### src/rtl/esn_pe_pkg.sv
// rtl/esn_pe_pkg.sv - shared widths, Q10.21 limits and signed saturating clamp
package esn_pe_pkg;

    localparam int WWORD_LEN = 32;
    localparam int SWORD_LEN = 16;
    localparam int NPSUM     = 8;
    localparam int ACC_LEN   = 48;

    localparam logic [31:0] QMAX = 32'h7FFF_FFFF;
    localparam logic [31:0] QMIN = 32'h8000_0000;

    // Clamp x to the signed range of a w-bit word; sat reports whether it clipped.
    function automatic logic signed [63:0] sat_clamp(
        input  logic signed [63:0] x,
        input  int                 w,
        output logic               sat
    );
        logic signed [63:0] hi;
        logic signed [63:0] lo;
        hi = (64'sd1 <<< (w - 1)) - 64'sd1;
        lo = -hi - 64'sd1;
        sat = 1'b1;
        if (x > hi) begin
            return hi;
        end else if (x < lo) begin
            return lo;
        end
        sat = 1'b0;
        return x;
    endfunction

endpackage

### src/rtl/psum_add_tree.sv
// rtl/psum_add_tree.sv - registered pairwise adder tree with valid/last sideband
module psum_add_tree #(
    parameter  int WWORD_LEN = esn_pe_pkg::WWORD_LEN,
    parameter  int NPSUM     = esn_pe_pkg::NPSUM,
    localparam int LEVELS    = $clog2(NPSUM),
    localparam int SUM_W     = WWORD_LEN + LEVELS
) (
    input  logic                          clk,
    input  logic                          rst,
    input  logic                          ce,
    input  logic                          in_valid,
    input  logic                          in_last,
    input  logic [NPSUM*WWORD_LEN-1:0]    in_psum,
    output logic                          sum_valid,
    output logic                          sum_last,
    output logic signed [SUM_W-1:0]       sum
);

    // Every level uses the final width; the exact sum never needs more.
    logic signed [SUM_W-1:0] node_d [LEVELS][NPSUM/2];
    logic signed [SUM_W-1:0] node_q [LEVELS][NPSUM/2];
    logic [LEVELS-1:0]       valid_d, valid_q;
    logic [LEVELS-1:0]       last_d,  last_q;

    always_comb begin
        node_d  = node_q;
        valid_d = valid_q;
        last_d  = last_q;
        if (ce) begin
            valid_d[0] = in_valid;
            last_d[0]  = in_valid && in_last;
            for (int i = 0; i < NPSUM / 2; i++) begin
                node_d[0][i] = SUM_W'(signed'(in_psum[(2*i+1)*WWORD_LEN-1 -: WWORD_LEN]))
                             + SUM_W'(signed'(in_psum[(2*i+2)*WWORD_LEN-1 -: WWORD_LEN]));
            end
            for (int l = 1; l < LEVELS; l++) begin
                valid_d[l] = valid_q[l-1];
                last_d[l]  = last_q[l-1];
                for (int i = 0; i < (NPSUM >> (l + 1)); i++) begin
                    node_d[l][i] = node_q[l-1][2*i] + node_q[l-1][2*i+1];
                end
            end
        end
    end

    always_ff @(posedge clk) begin
        if (rst) begin
            node_q  <= '{default: '0};
            valid_q <= '0;
            last_q  <= '0;
        end else begin
            node_q  <= node_d;
            valid_q <= valid_d;
            last_q  <= last_d;
        end
    end

    assign sum_valid = valid_q[LEVELS-1];
    assign sum_last  = last_q[LEVELS-1];
    assign sum       = node_q[LEVELS-1][0];

endmodule

### src/rtl/pe_psum_accum.sv
// rtl/pe_psum_accum.sv - reduces PE partial sums per beat and accumulates a vector readout
module pe_psum_accum #(
    parameter int WWORD_LEN = esn_pe_pkg::WWORD_LEN,
    parameter int NPSUM     = esn_pe_pkg::NPSUM,
    parameter int ACC_LEN   = esn_pe_pkg::ACC_LEN,
    parameter int CNT_LEN   = 8
) (
    input  logic                        clk,
    input  logic                        rst,
    input  logic                        ce,
    input  logic                        in_valid,
    input  logic                        in_last,
    input  logic [NPSUM*WWORD_LEN-1:0]  in_psum,
    output logic                        out_valid,
    output logic [WWORD_LEN-1:0]        out_q,
    output logic                        out_sat,
    output logic [CNT_LEN-1:0]          out_beats
);
    import esn_pe_pkg::*;

    localparam int                 TREE_W  = WWORD_LEN + $clog2(NPSUM);
    localparam logic [CNT_LEN-1:0] CNT_MAX = '1;

    logic                     sum_valid, sum_last;
    logic signed [TREE_W-1:0] sum;

    psum_add_tree #(
        .WWORD_LEN (WWORD_LEN),
        .NPSUM     (NPSUM)
    ) u_tree (
        .clk       (clk),
        .rst       (rst),
        .ce        (ce),
        .in_valid  (in_valid),
        .in_last   (in_last),
        .in_psum   (in_psum),
        .sum_valid (sum_valid),
        .sum_last  (sum_last),
        .sum       (sum)
    );

    logic signed [ACC_LEN-1:0] acc_d, acc_q;
    logic [CNT_LEN-1:0]        cnt_d, cnt_q;
    logic                      sticky_d, sticky_q;
    logic                      first_d, first_q;
    logic                      out_valid_d, out_valid_q;
    logic [WWORD_LEN-1:0]      out_q_d, out_q_q;
    logic                      out_sat_d, out_sat_q;
    logic [CNT_LEN-1:0]        out_beats_d, out_beats_q;

    logic signed [63:0]        acc_wide, out_wide;
    logic signed [ACC_LEN-1:0] acc_next;
    logic                      acc_clamp, out_clamp;
    logic [CNT_LEN-1:0]        cnt_next;

    always_comb begin
        acc_d       = acc_q;
        cnt_d       = cnt_q;
        sticky_d    = sticky_q;
        first_d     = first_q;
        out_valid_d = out_valid_q;
        out_q_d     = out_q_q;
        out_sat_d   = out_sat_q;
        out_beats_d = out_beats_q;

        acc_wide = sat_clamp((first_q ? 64'sd0 : 64'(acc_q)) + 64'(sum), ACC_LEN, acc_clamp);
        acc_next = ACC_LEN'(acc_wide);
        cnt_next = (cnt_q == CNT_MAX) ? cnt_q : cnt_q + CNT_LEN'(1);
        out_wide = sat_clamp(64'(acc_next), WWORD_LEN, out_clamp);

        if (ce) begin
            out_valid_d = 1'b0;
            if (sum_valid) begin
                acc_d    = acc_next;
                sticky_d = sticky_q | acc_clamp;
                cnt_d    = cnt_next;
                first_d  = 1'b0;
                // The closing beat publishes and rearms in the same cycle, so a
                // new vector can start on the very next beat without a bubble.
                if (sum_last) begin
                    out_valid_d = 1'b1;
                    out_q_d     = WWORD_LEN'(out_wide);
                    out_sat_d   = sticky_q | acc_clamp | out_clamp;
                    out_beats_d = cnt_next;
                    sticky_d    = 1'b0;
                    cnt_d       = '0;
                    first_d     = 1'b1;
                end
            end
        end
    end

    always_ff @(posedge clk) begin
        if (rst) begin
            acc_q       <= '0;
            cnt_q       <= '0;
            sticky_q    <= 1'b0;
            first_q     <= 1'b1;
            out_valid_q <= 1'b0;
            out_q_q     <= '0;
            out_sat_q   <= 1'b0;
            out_beats_q <= '0;
        end else begin
            acc_q       <= acc_d;
            cnt_q       <= cnt_d;
            sticky_q    <= sticky_d;
            first_q     <= first_d;
            out_valid_q <= out_valid_d;
            out_q_q     <= out_q_d;
            out_sat_q   <= out_sat_d;
            out_beats_q <= out_beats_d;
        end
    end

    assign out_valid = out_valid_q;
    assign out_q     = out_q_q;
    assign out_sat   = out_sat_q;
    assign out_beats = out_beats_q;

endmodule

### config.mk
export PLATFORM = asap7
export DESIGN_NAME = pe_psum_accum
export DESIGN_NICKNAME = d
export VERILOG_FILES = /design/src/rtl/esn_pe_pkg.sv /design/src/rtl/psum_add_tree.sv /design/src/rtl/pe_psum_accum.sv
export SDC_FILE = /design/constraint.sdc
export NUM_CORES = 1
export LEC_CHECK = 0
export BUFFER_PORTS_ARGS = -buffer_cell BUFx4_ASAP7_75t_R
export CORE_MARGIN = 1.5
export CORE_UTILIZATION = 40
export CORNER = WC
export DETAILED_ROUTE_END_ITERATION = 7
export PLACE_DENSITY = 0.59
export SLEW_MARGIN = 10
export SYNTH_ARGS = -nofsm -noshare
export SYNTH_HDL_FRONTEND = slang
export SYNTH_SLANG_ARGS = --single-unit
export TNS_END_PERCENT = 50
### constraint.sdc
# times in ps, capacitances in fF
create_clock -name clk -period 2360 [get_ports clk]
set_input_delay 354 -clock clk [delete_from_list [all_inputs] [get_ports clk]]
set_output_delay 354 -clock clk [all_outputs]
set_load 5 [all_outputs]
==> reports/results.md, run 1 <==
### Synthesis
* netlist area before placement: 479 sq um
* synthesized instance count: 3970
* number of nets in the synthesized netlist: 4265
* sequential cell area fraction in the yosys report: 20.8%
* top-count cell post-synth: BUFx2_ASAP7_75t_R
* share of async-settable or async-resettable flops after synthesis: 0%
* number of synthesis warnings: 1
* main combinational cell family by area after synthesis: compound AO/OA/AOI/OAI gates
* most frequent cells after synthesis: BUFx2_ASAP7_75t_R, NAND2x1_ASAP7_75t_R, DFFHQNx1_ASAP7_75t_R
* post-synthesis simple-gate area fraction: 21.1%
* average size of a mapped cell: 0.121 sq um
* xor and xnor area share after synthesis: 16.1%
* dominant cell type by area after synthesis: DFFHQNx1_ASAP7_75t_R
* top area cells in the synthesized netlist: DFFHQNx1_ASAP7_75t_R, XNOR2x2_ASAP7_75t_R, OA211x2_ASAP7_75t_R
* area share of the leading cell type in the synthesized netlist: 20.8%
* post-synthesis share of cell area spent on full adders, half adders and majority gates: 6.05%
* number of synthesized register bits: 341
* synthesized-area fraction occupied by ao, oa, aoi and oai cells: 25.6%
* number of different library cells in the post-synthesis netlist: 48
* most used flip-flop cell after synthesis: DFFHQNx1_ASAP7_75t_R

### Drt
* total number of vias: 32.6k
* Post-Route WL: 10.2 mm
* Post-DRT Antenna Nets: 0
* initial DRC count: 714
* DR vias/cell: 7.84
* drt first pass iters: 4
* number of remaining DRC errors: 0
* WL/cell: 2.45 um

### Critical path
* Reg2Reg Capture Point: u_tree.node_q[277]$_SDFFE_PP0P_
* CP Data Arrival Time: 1453 ps
* Setup crit start kind: flip-flop
* start-to-end type of the worst setup path: reg -> reg
* biggest cell delay along the critical path: 93 ps
* Critical Path End Type: flip-flop
* Crit path top cell by count: MAJx2_ASAP7_75t_R
* worst-case register-to-register setup slack: 1013 ps
* highest net fanout along the worst path: 5
* worst endpoint required time: 2467 ps
* critical path capture point: u_tree.node_q[277]$_SDFFE_PP0P_
* source of the worst register-to-register timing path: u_tree.node_q[350]$_SDFFE_PP0P_
* Worst Reg-to-Reg Cells: 28
* launching instance or port of the critical path: u_tree.node_q[350]$_SDFFE_PP0P_
* highest-delay cell along the critical path: DFFHQNx1_ASAP7_75t_R

### Layout
* Layout Cells excl Fill: 4153
* fraction of final layout cells sized beyond drive strength 1: 50.0%
* area growth from synthesis to layout: 3.03%
* Nets: 4114
* antenna diode instance count: 0

### Min path
* type of the worst min-delay path: reg -> reg

### Timing
* final critical-path required period: 1347 ps
* # setup viols final: 0
* Rel. slew slack: 20.4%
* share of the clock period used by the worst path: 57.1%
* final count of pins violating max slew: 0
* setup repair after global routing missed its margin: false
* transition time of the tightest slew-check pin: 255 ps
* post-route setup TNS: 0 ps
* Post-Route Skew: 15.1 ps
* final hold violation count: 0
* final setup margin: 1013 ps
* fmax: 743 MHz

### Clock network
* hold buffer count at cts: 0
* # H-tree levels: 1
* number of setup buffers added after CTS: 0
* master cell of the clock root buffer: BUFx8_ASAP7_75t_R
* Gates resized, CTS repair: 0
* buffers from clock root to sink, at most: 3
* Reg clk slew, reported paths: 24 ps
* later-pin clock latency in the skew report: 138 ps
* cts bufs inserted: 23
* clock tree from TritonCTS: done
* # clock sinks: 341

### Floorplan
* die area: 1410 sq um
* Placement Rows: 127
* effective utilization at floorplan: 40.4%
* core area: 1190 sq um
* DIE WIDTH: 37.6 um
* height of the die: 37.6 um
* number of primary I/O pins: 303

### Placed design
* dpl cells: 4112
* port buffer count: 302
* worst slack at placement: 903 ps
* routability cong.: 0.564
* DP Wirelength: 7.98 mm

### Power and ir drop
* static leakage: 5970 nW
* largest vdd supply drop: 0.419 mV
* total power per unit cell area: 909 nW/um^2

### Global route
* pin count of the biggest net entering global routing: 128
* number of global-route vias before repair: 29.2k
* M2 capacity usage during global routing: 20.2%
* total congestion overflow after global routing: 0
* total global routing track utilization: 8.32%
* wire length of the first global-routing pass: 15.5 mm
* layer with the highest usage after global routing: M2
* M4 Track Usage GR: 2.46%
* grt M3 use: 16.4%

### Flow run
* max-cap violation count: 0

### Run status
* status: completed

## routing by layer
layer,wire length (um),share of wire (%),vias to the layer above
M1,-,-,13061
M2,4330,43,18061
M3,4740,47,1201
M4,796,7.8,224
M5,297,2.9,4
M6,0,0,4
M7,0,0,-
## worst max-delay path: cells and delay by family (launching register included)
| kind | cells | cell delay [ps] |
|---|---|---|
| AOI/OAI and AO/OA | 8 | 354 |
| adders and majority gates | 14 | 662 |
| buffers and inverters | 3 | 68 |
| DFF | 1 | 93 |
| and+or+nand+nor | 3 | 137 |
## where the power goes
| part | internal, W | switching (W) |
|---|---|---|
| Combinational | 0.0000947 | 0.0000652 |
| Sequential | 0.000151 | 0.0000199 |
| Clock | 0.0000589 | 0.0000536 |
## flip-flops by register name, summed over array words and instances, names as in the netlist, 3 cells and up
| register | flops |
|---|---|
| u_tree.node_q | 200 |
| acc_q | 48 |
| u_tree.sum | 35 |
| out_q | 32 |
| cnt_q | 8 |
| out_beats | 8 |
| u_tree.last_q | 3 |
| u_tree.valid_q | 3 |
## logic make-up after synthesis
kind of cell	after synthesis
AND/OR/NAND/NOR	1131
AO/OA/AOI/OAI	1041
buffers and inverters	776
XOR/XNOR	479
flip-flops	341
adder cells (fa/ha/maj)	202
## cell type report
| cell class | count | area, sq um |
|---|---|---|
| multi-input combinational | 2853 | 330 |
| clock buffer | 29 | 8.05 |
| fill | 6003 | 691 |
| inverter | 278 | 12.3 |
| clock inverter | 12 | 1.85 |
| sequential | 341 | 99.5 |
| tap | 318 | 9.27 |
| timing repair buffer | 322 | 32.8 |
## metrics by stage
stage | hold WS [ps] | power [W] | utilization [%] | instance area [sq um]
2_1_floorplan | 75.0 | 0.000323 | - | 479
3_3_place_gp | 76.9 | 0.000340 | 40.8 | 484
3_5_place_dp | 77.8 | 0.000341 | 40.8 | 484
4_1_cts | 77.9 | 0.000451 | 41.7 | 494
5_1_grt | 80.1 | 0.000464 | 41.7 | 494
6_report | 77.2 | 0.000449 | 41.7 | 494
## cell usage in the layout, fill, tap and decap left out, types with 85 or more instances in the layout
master	n
OR2x2_ASAP7_75t_R	125
AO21x1_ASAP7_75t_R	216
OR3x1_ASAP7_75t_R	138
INVx1_ASAP7_75t_R	275
XOR2x2_ASAP7_75t_R	201
OA21x2_ASAP7_75t_R	172
BUFx4_ASAP7_75t_R	301
XNOR2x2_ASAP7_75t_R	272
MAJx2_ASAP7_75t_R	168
OA211x2_ASAP7_75t_R	312
AND3x1_ASAP7_75t_R	85
DFFHQNx1_ASAP7_75t_R	340
NAND2x1_ASAP7_75t_R	381
AND2x2_ASAP7_75t_R	230
## how the worst min path moves through the flow
stage                                     start                    end  depth (start not counted)
after global placement    sticky_q$_SDFFE_PP0P_  sticky_q$_SDFFE_PP0P_                          1
after CTS                 sticky_q$_SDFFE_PP0P_  sticky_q$_SDFFE_PP0P_                          1
after floorplan           sticky_q$_SDFFE_PP0P_  sticky_q$_SDFFE_PP0P_                          1
after detailed placement  sticky_q$_SDFFE_PP0P_  sticky_q$_SDFFE_PP0P_                          1
after global routing      sticky_q$_SDFFE_PP0P_  sticky_q$_SDFFE_PP0P_                          1
final                     sticky_q$_SDFFE_PP0P_  sticky_q$_SDFFE_PP0P_                          1
No activity file was read; power rests on OpenSTA's default activity.
==> run 2, diff against run 1 <==
--- a/config.mk
+++ b/config.mk
@@ -5,6 +5,7 @@
 export SDC_FILE = /design/constraint.sdc
 export NUM_CORES = 1
 export LEC_CHECK = 0
+export ABC_AREA = 1
 export BUFFER_PORTS_ARGS = -buffer_cell BUFx4_ASAP7_75t_R
 export CORE_MARGIN = 1.5
 export CORE_UTILIZATION = 40
==> constraint.sdc (replaced) <==
# times in ps, capacitances in fF
create_clock -name clk -period 1324 [get_ports clk]
set_input_delay 198.6 -clock clk [delete_from_list [all_inputs] [get_ports clk]]
set_output_delay 198.6 -clock clk [all_outputs]
set_load 5 [all_outputs]
==> run 2 against run 1 <==
  * Clock power grew 82%
  * Flip-flop and latch count is the same
  * Total power grew 76%
  * Register-to-register slack lost 800 ps
  * Largest cell class unchanged
==> reports/results.md, run 2 <==
### Clock network
* # H-tree levels: 1, unchanged
* later-pin clock latency in the skew report: 141 ps, was 138 ps
* clock tree from TritonCTS: done, unchanged
* cts bufs inserted: 22, was 23
* number of setup buffers added after CTS: 0, unchanged
* Reg clk slew, reported paths: 25 ps, was 24 ps
* # clock sinks: 341, unchanged
* Gates resized, CTS repair: 0, unchanged
* master cell of the clock root buffer: BUFx8_ASAP7_75t_R, unchanged
* buffers from clock root to sink, at most: 3, unchanged
* hold buffer count at cts: 0, unchanged

### Critical path
* number of buffers and inverters on the critical path: 3, unchanged
* Critical Path, Cell by Cell: INVx6 -> NOR2x1 -> XOR2x2 -> NOR2x1 -> NAND2x1 -> NOR2x1 -> NAND2x1 -> AOI21x1 -> OAI21x1 -> NAND2x1 -> AND2x4 -> INVx5 -> OAI21x1 -> NAND2x1 -> NOR2x1 -> NAND2x1 -> OAI21x1 -> BUFx5 -> AOI21x1 -> AOI21x1
* highest-delay cell along the critical path: DFFHQNx3_ASAP7_75t_R, was DFFHQNx1_ASAP7_75t_R
* Crit path top cell by count: NAND2x1_ASAP7_75t_R, was MAJx2_ASAP7_75t_R
* worst endpoint required time: 1442 ps, was 2467 ps
* biggest cell delay along the critical path: 180 ps, was 93 ps
* Worst Reg-to-Reg Cells: 20, was 28
* kind of cell with the highest combined delay on the critical path: simple AND/OR/NAND/NOR gates, was adder cells
* source of the worst register-to-register timing path: first_q$_SDFFE_PP1P_, was u_tree.node_q[350]$_SDFFE_PP0P_
* start-to-end type of the worst setup path: reg -> reg, unchanged
* CP Data Arrival Time: 1232 ps, was 1453 ps
* Critical Path End Type: flip-flop, unchanged
* worst-case register-to-register setup slack: 209 ps, was 1013 ps
* Setup crit start kind: flip-flop, unchanged
* highest net fanout along the worst path: 44, was 5
* Reg2Reg Capture Point: out_q[3]$_SDFFE_PP0P_, was u_tree.node_q[277]$_SDFFE_PP0P_

### Flow run
* max-cap violation count: 0, unchanged

### Drt
* number of remaining DRC errors: 0, unchanged
* total number of vias: 30.6k, was 32.6k
* WL/cell: 2.26 um, was 2.45 um
* Post-Route WL: 9.62 mm, was 10.2 mm
* DR vias/cell: 7.20, was 7.84
* Post-DRT Antenna Nets: 0, unchanged
* initial DRC count: 531, was 714
* drt first pass iters: 4, unchanged

### Synthesis
* number of synthesis warnings: 1, unchanged
* main combinational cell family by area after synthesis: compound AO/OA/AOI/OAI gates, unchanged
* netlist area before placement: 440 sq um, was 479 sq um
* post-synthesis simple-gate area fraction: 20.0%, was 21.1%
* dominant cell type by area after synthesis: DFFHQNx1_ASAP7_75t_R, unchanged
* number of different library cells in the post-synthesis netlist: 40, was 48
* average size of a mapped cell: 0.117 sq um, was 0.121 sq um
* most used flip-flop cell after synthesis: DFFHQNx1_ASAP7_75t_R, unchanged
* xor and xnor area share after synthesis: 14.5%, was 16.1%
* synthesized-area fraction occupied by ao, oa, aoi and oai cells: 33.1%, was 25.6%
* number of nets in the synthesized netlist: 4052, was 4265
* post-synthesis share of cell area spent on full adders, half adders and majority gates: 1.94%, was 6.05%
* most frequent cells after synthesis: AO21x1_ASAP7_75t_R, INVx1_ASAP7_75t_R, AOI21x1_ASAP7_75t_R, was BUFx2_ASAP7_75t_R, NAND2x1_ASAP7_75t_R, DFFHQNx1_ASAP7_75t_R
* sequential cell area fraction in the yosys report: 22.6%, was 20.8%
* top-count cell post-synth: AO21x1_ASAP7_75t_R, was BUFx2_ASAP7_75t_R
* number of synthesized register bits: 341, unchanged
* top area cells in the synthesized netlist: DFFHQNx1_ASAP7_75t_R, XOR2x2_ASAP7_75t_R, AOI21x1_ASAP7_75t_R, was DFFHQNx1_ASAP7_75t_R, XNOR2x2_ASAP7_75t_R, OA211x2_ASAP7_75t_R
* share of async-settable or async-resettable flops after synthesis: 0%, unchanged
* synthesized instance count: 3757, was 3970
* area share of the leading cell type in the synthesized netlist: 22.6%, was 20.8%

### Timing
* Hold Slack: 74.9 ps, was 77.2 ps
* fmax: 897 MHz, was 743 MHz
* final setup margin: 209 ps, was 1013 ps
* transition time of the tightest slew-check pin: 238 ps, was 255 ps
* # setup viols final: 0, unchanged
* final count of pins violating max slew: 0, unchanged
* final critical-path required period: 1115 ps, was 1347 ps
* Post-Route Skew: 20.3 ps, was 15.1 ps
* Rel. slew slack: 25.7%, was 20.4%
* setup repair after global routing missed its margin: false, unchanged
* post-route setup TNS: 0 ps, unchanged
* final hold violation count: 0, unchanged
* share of the clock period used by the worst path: 84.2%, was 57.1%

### Global route
* wire length of the first global-routing pass: 14.9 mm, was 15.5 mm
* total congestion overflow after global routing: 0, unchanged
* pin count of the biggest net entering global routing: 78, was 128
* total global routing track utilization: 8.67%, was 8.32%
* number of global-route vias before repair: 28.7k, was 29.2k

### Floorplan
* DIE WIDTH: 36.2 um, was 37.6 um
* core area: 1090 sq um, was 1190 sq um
* number of primary I/O pins: 303, unchanged
* Placement Rows: 122, was 127
* height of the die: 36.2 um, was 37.6 um
* effective utilization at floorplan: 40.3%, was 40.4%
* die area: 1310 sq um, was 1410 sq um

### Layout
* antenna diode instance count: 0, unchanged
* most flop-heavy register: u_tree.node_q, unchanged
* fraction of final layout cells sized beyond drive strength 1: 35.0%, was 50.0%
* leading cell type in the layout, fill and taps excluded: AO21x1_ASAP7_75t_R, was NAND2x1_ASAP7_75t_R
* area growth from synthesis to layout: 8.65%, was 3.03%
* number of flip-flops in the largest register: 200, unchanged
* fillcell total: 5902, was 6003
* leading cell types in the layout, fill and taps excluded: AO21x1_ASAP7_75t_R, INVx1_ASAP7_75t_R, AOI21x1_ASAP7_75t_R, DFFHQNx1_ASAP7_75t_R, AND2x2_ASAP7_75t_R, was NAND2x1_ASAP7_75t_R, DFFHQNx1_ASAP7_75t_R, OA211x2_ASAP7_75t_R, BUFx4_ASAP7_75t_R, INVx1_ASAP7_75t_R
* Nets: 4222, was 4114

### Power and ir drop
* Int Pwr: 0.000536 W, was 0.000304 W
* Clk network pwr share: 26.1%, was 25.1%
* total power per unit cell area: 1650 nW/um^2, was 909 nW/um^2
* total power draw: 0.000789 W, was 0.000449 W
* static leakage: 5820 nW, was 5970 nW
* power spent charging and discharging nets: 0.000246 W, was 0.000139 W
* part of the power in combinational logic: 37.1%, was 36.7%
* largest vdd supply drop: 0.978 mV, was 0.419 mV
* sequential share of power: 36.8%, was 38.2%
* Switching Share: 31.2%, was 30.9%

### Min path
* type of the worst min-delay path: reg -> reg, unchanged
* beginning of the worst hold path: u_tree.valid_q[1]$_SDFFE_PP0P_, was sticky_q$_SDFFE_PP0P_
* Worst Hold Endpoint: u_tree.valid_q[2]$_SDFFE_PP0P_, was sticky_q$_SDFFE_PP0P_
* worst hold path cell count: 1, unchanged

### Placed design
* DP Wirelength: 7.87 mm, was 7.98 mm
* routability cong.: 0.610, was 0.564
* worst slack at placement: 221 ps, was 903 ps
* port buffer count: 302, unchanged

### Run status
* status: completed, unchanged

run 2: worst max-delay path by stage:
stage,slack (ps),depth (start not counted),to,start
after floorplan,402,24,u_tree.node_q[278]$_SDFFE_PP0P_,u_tree.node_q[385]$_SDFFE_PP0P_
after global placement,233,20,out_sat$_SDFFE_PP0P_,first_q$_SDFFE_PP1P_
after detailed placement,221,20,out_sat$_SDFFE_PP0P_,first_q$_SDFFE_PP1P_
after CTS,217,20,out_sat$_SDFFE_PP0P_,first_q$_SDFFE_PP1P_
after global routing,176,20,out_q[2]$_SDFFE_PP0P_,first_q$_SDFFE_PP1P_
final,209,20,out_q[3]$_SDFFE_PP0P_,first_q$_SDFFE_PP1P_
run 2: cells by family after synthesis:
kind of cell | Yosys count
AOI/OAI and AO/OA | 1385
xor gates and xnor gates | 399
adders and majority gates | 46
buffers and inverters | 630
DFF | 341
and+or+nand+nor | 956
run 2: final cells by class:
| class | instances | area [sq um] | area share (%) |
|---|---|---|---|
| tap | 306 | 8.92 | 1.87 |
| inverter | 454 | 20.1 | 4.21 |
| clock buffer | 37 | 9.36 | 1.96 |
| multi-input combinational | 2786 | 306 | 64.0 |
| clock inverter | 3 | 0.714 | 0.149 |
| sequential | 341 | 99.5 | 20.8 |
| timing repair buffer | 322 | 33.3 | 6.96 |
run 2: through the flow:
stage,instances,cell area (sq um),util [%]
after floorplan,3757,440,-
after global routing,4249,478,43.8
after detailed placement,4208,468,42.9
final,4249,478,43.8
after global placement,4208,468,42.9
after CTS,4248,478,43.8
run 2: worst reg2reg max path: cells and delay by family, from the launching register on:
family	cells	stage delay, ps
simple gates	10	414
flops	1	180
buf+inv	3	208
compound gates	6	224
xor+xnor	1	72
run 2: power by group through the flow:
| stage | combinational, W | sequential [W] | clock (W) |
|---|---|---|---|
| final | 0.000293 | 0.000290 | 0.000206 |
| after global routing | 0.000308 | 0.000291 | 0.000217 |
| after CTS | 0.000295 | 0.000290 | 0.000210 |
| after detailed placement | 0.000295 | 0.000298 | 0 |
| after global placement | 0.000294 | 0.000297 | 0 |
| after floorplan | 0.000251 | 0.000293 | 0 |
run 2: metal layers:
metal	up-vias	track usage, %	wire length (um)
M7	-	0	0
M6	0	0	0
M4	225	2.13	674
M1	12601	-	-
M5	2	1.84	331
M3	1108	17.5	4580
M2	16678	20.6	4040
==> run 3, diff against run 2 <==
--- a/config.mk
+++ b/config.mk
@@ -11,7 +11,7 @@
 export CORE_UTILIZATION = 40
 export CORNER = WC
 export DETAILED_ROUTE_END_ITERATION = 7
-export PLACE_DENSITY = 0.59
+export PLACE_DENSITY = 0.61
 export SLEW_MARGIN = 10
 export SYNTH_ARGS = -nofsm -noshare
 export SYNTH_HDL_FRONTEND = slang
==> constraint.sdc (replaced) <==
# times in ps, capacitances in fF
create_clock -name clk -period 930 [get_ports clk]
set_input_delay 139.5 -clock clk [delete_from_list [all_inputs] [get_ports clk]]
set_output_delay 139.5 -clock clk [all_outputs]
set_load 5 [all_outputs]
==> run 3 against run 2 <==
  * Critical endpoint is now u_tree.node_q[243]$_SDFFE_PP0P_
  * Count of clock-buffer cells in the layout fell by 7
  * Die area did not move
  * Worst setup slack got worse by 190 ps
  * Largest power group unchanged
  * Combinational power rose by 46%
  * First-iteration DRC count fell by 18%
  * Sequential share of layout area fell by 0.37 points
  * Clock power rose by 45%
  * Routed wire length rose by 1.2%
  * Register-to-register slack got worse by 190 ps
  * Design area rose by 1.8%
  * Flip-flop and latch count did not move
  * Sequential power rose by 41%
==> reports/results.md, run 3 (synthesis gave the netlist of run 2 again) <==
### Run status
* status: completed, unchanged

### Power and ir drop
* static leakage: 6010 nW, was 5820 nW
* total power per unit cell area: 2340 nW/um^2, was 1650 nW/um^2
* largest vdd supply drop: 1.21 mV, was 0.978 mV

### Layout
* Layout Cells excl Fill: 4351, was 4249
* Nets: 4324, was 4222
* area growth from synthesis to layout: 10.6%, was 8.65%
* fraction of final layout cells sized beyond drive strength 1: 36.7%, was 35.0%
* antenna diode instance count: 0, unchanged
* most flop-heavy register: u_tree.node_q, unchanged
* fillcell total: 5906, was 5902
* number of flip-flops in the largest register: 200, unchanged
* leading cell types in the layout, fill and taps excluded: AO21x1_ASAP7_75t_R, INVx1_ASAP7_75t_R, AOI21x1_ASAP7_75t_R, DFFHQNx1_ASAP7_75t_R, AND2x2_ASAP7_75t_R, unchanged
* leading cell type in the layout, fill and taps excluded: AO21x1_ASAP7_75t_R, unchanged
* cell area after layout: 487 sq um, was 478 sq um

### Floorplan
* Placement Rows: 122, unchanged
* die area: 1310 sq um, unchanged
* height of the die: 36.2 um, unchanged
* DIE WIDTH: 36.2 um, unchanged
* core area: 1090 sq um, unchanged
* number of primary I/O pins: 303, unchanged
* effective utilization at floorplan: 40.3%, unchanged

### Placed design
* routability cong.: 0.591, was 0.610
* dpl cells: 4293, was 4208
* DP Wirelength: 7.99 mm, was 7.87 mm
* port buffer count: 302, unchanged
* area of placed instances: 475 sq um, was 468 sq um

### Min path
* type of the worst min-delay path: in -> reg, was reg -> reg
* worst hold path cell count: 2, was 1

### Global route
* total congestion overflow after global routing: 0, unchanged
* number of global-route vias before repair: 28.9k, was 28.7k
* wire length of the first global-routing pass: 15.0 mm, was 14.9 mm
* total global routing track utilization: 8.74%, was 8.67%
* pin count of the biggest net entering global routing: 94, was 78

### Drt
* Post-DRT Antenna Nets: 0, unchanged
* total length of routed M4 wires: 757 um, was 674 um
* initial DRC count: 438, was 531
* Post-Route WL: 9.73 mm, was 9.62 mm
* WL/cell: 2.24 um, was 2.26 um
* M2 WL: 3.95 mm, was 4.04 mm
* total number of vias: 30.9k, was 30.6k
* number of remaining DRC errors: 0, unchanged
* DR vias/cell: 7.10, was 7.20
* routed wire length on M3: 4.71 mm, was 4.58 mm
* DR top layer: M5
* drt first pass iters: 4, unchanged

### Timing
* fmax: 1100 MHz, was 897 MHz
* transition time of the tightest slew-check pin: 258 ps, was 238 ps
* final count of pins violating max slew: 0, unchanged
* final hold violation count: 0, unchanged
* share of the clock period used by the worst path: 97.5%, was 84.2%
* # setup viols final: 0, unchanged
* Post-Route Skew: 15.8 ps, was 20.3 ps
* final critical-path required period: 907 ps, was 1115 ps
* setup repair after global routing missed its margin: true, was false
* Rel. slew slack: 19.5%, was 25.7%

### Critical path
* number of buffers and inverters on the critical path: 3, unchanged
* highest net fanout along the worst path: 4, was 44
* kind of cell with the highest combined delay on the critical path: compound AO/OA/AOI/OAI gates, was simple AND/OR/NAND/NOR gates
* Setup crit start kind: flip-flop, unchanged
* Critical Path End Type: flip-flop, unchanged
* Critical Path, Cell by Cell: NOR2x1 -> INVx2 -> OA21x2 -> OAI22x1 -> OA21x2 -> OA22x2 -> FAx1 -> INVx1 -> FAx1 -> INVx1 -> FAx1 -> OAI21x1 -> OA21x2 -> AOI21x1 -> NOR2x1 -> OA22x2 -> AO21x1 -> AO21x2 -> NAND2x2 -> OAI21x1 -> AO221x1 -> FAx1 -> OA21x2 -> OA21x2, was INVx6 -> NOR2x1 -> XOR2x2 -> NOR2x1 -> NAND2x1 -> NOR2x1 -> NAND2x1 -> AOI21x1 -> OAI21x1 -> NAND2x1 -> AND2x4 -> INVx5 -> OAI21x1 -> NAND2x1 -> NOR2x1 -> NAND2x1 -> OAI21x1 -> BUFx5 -> AOI21x1 -> AOI21x1
* CP Data Arrival Time: 1019 ps, was 1232 ps
* worst endpoint required time: 1042 ps, was 1442 ps
* start-to-end type of the worst setup path: reg -> reg, unchanged
* Worst Reg-to-Reg Cells: 24, was 20
* biggest cell delay along the critical path: 84 ps, was 180 ps
* total stage count of the critical path: 24, was 20
* highest-delay cell along the critical path: DFFHQNx1_ASAP7_75t_R, was DFFHQNx3_ASAP7_75t_R
* Crit path top cell by count: OA21x2_ASAP7_75t_R, was NAND2x1_ASAP7_75t_R

### Clock network
* # H-tree levels: 1, unchanged
* clock tree from TritonCTS: done, unchanged
* cts bufs inserted: 22, unchanged
* # clock sinks: 341, unchanged
* buffers from clock root to sink, at most: 3, unchanged
* master cell of the clock root buffer: BUFx8_ASAP7_75t_R, unchanged
* later-pin clock latency in the skew report: 137 ps, was 141 ps
* Reg clk slew, reported paths: 26 ps, was 25 ps

### Flow run
* max-cap violation count: 0, unchanged

-- run 3: cell count changes in the layout (fill, tap and decap cells not counted), moves of 2 or more --
cell / delta
BUFx10_ASAP7_75t_R: +2
BUFx2_ASAP7_75t_R: +87
INVx5_ASAP7_75t_R: +2
BUFx6f_ASAP7_75t_R: +12
BUFx4f_ASAP7_75t_R: -5
INVx3_ASAP7_75t_R: +3
-- run 3: report_power, final --
group	total, W	leakage, nW	internal (W)	switching, W
clock network	0.000299	209	0.000164	0.000134
logic	0.000428	4860	0.000225	0.000198
registers	0.000410	944	0.000381	0.0000278
total	0.00114	6010	0.000770	0.000361
-- run 3: metal layers --
layer  vias to the layer above  global-route usage (%)
M1                       12804                       -
M2                       16740                    20.4
M3                        1107                    17.9
M4                         225                    2.31
M5                           0                    1.72
M6                           0                       0
M7                           -                       0
-- run 3: path summary, 6_finish.rpt --
check,startpoint,end,slack (ps)
setup / recovery,u_tree.node_q[315]$_SDFFE_PP0P_,u_tree.node_q[243]$_SDFFE_PP0P_,23
hold / removal,ce,u_tree.node_q[309]$_SDFFE_PP0P_,51
setup reg to reg,u_tree.node_q[315]$_SDFFE_PP0P_,u_tree.node_q[243]$_SDFFE_PP0P_,23
hold reg to reg,u_tree.valid_q[1]$_SDFFE_PP0P_,u_tree.valid_q[2]$_SDFFE_PP0P_,77
-- run 3: final cells by class --
cell class,instances,area (sq um),area share [%]
Clock buffer,30,8.85,1.82
Clock inverter,10,1.60,0.330
Inverter,454,20.1,4.14
Multi-Input combinational cell,2786,306,62.9
Sequential cell,341,99.5,20.4
Tap cell,306,8.92,1.83
Timing Repair Buffer,424,41.4,8.50
-- run 3: repair_timing --
action,4_1_cts,5_1_grt
hold buffers,0,0
setup buffers,0,18
setup endpoints to repair,0,36
gates resized for setup,0,7
-- run 3: per-stage QoR --
stage / hold WS (ps) / setup WS [ps] / TNS, ps / util (%) / total power, W
after detailed placement: 76.3 / -3.40 / -3.40 / 43.5 / 0.000851
after global placement: 75.0 / 9.64 / 0 / 43.5 / 0.000849
final: 50.9 / 23.1 / 0 / 44.6 / 0.00114
after CTS: 43.1 / 0.332 / 0 / 44.5 / 0.00114
after global routing: 42.4 / -7.52 / -16.6 / 44.6 / 0.00118
after floorplan: 72.7 / 7.85 / 0 / - / 0.000772
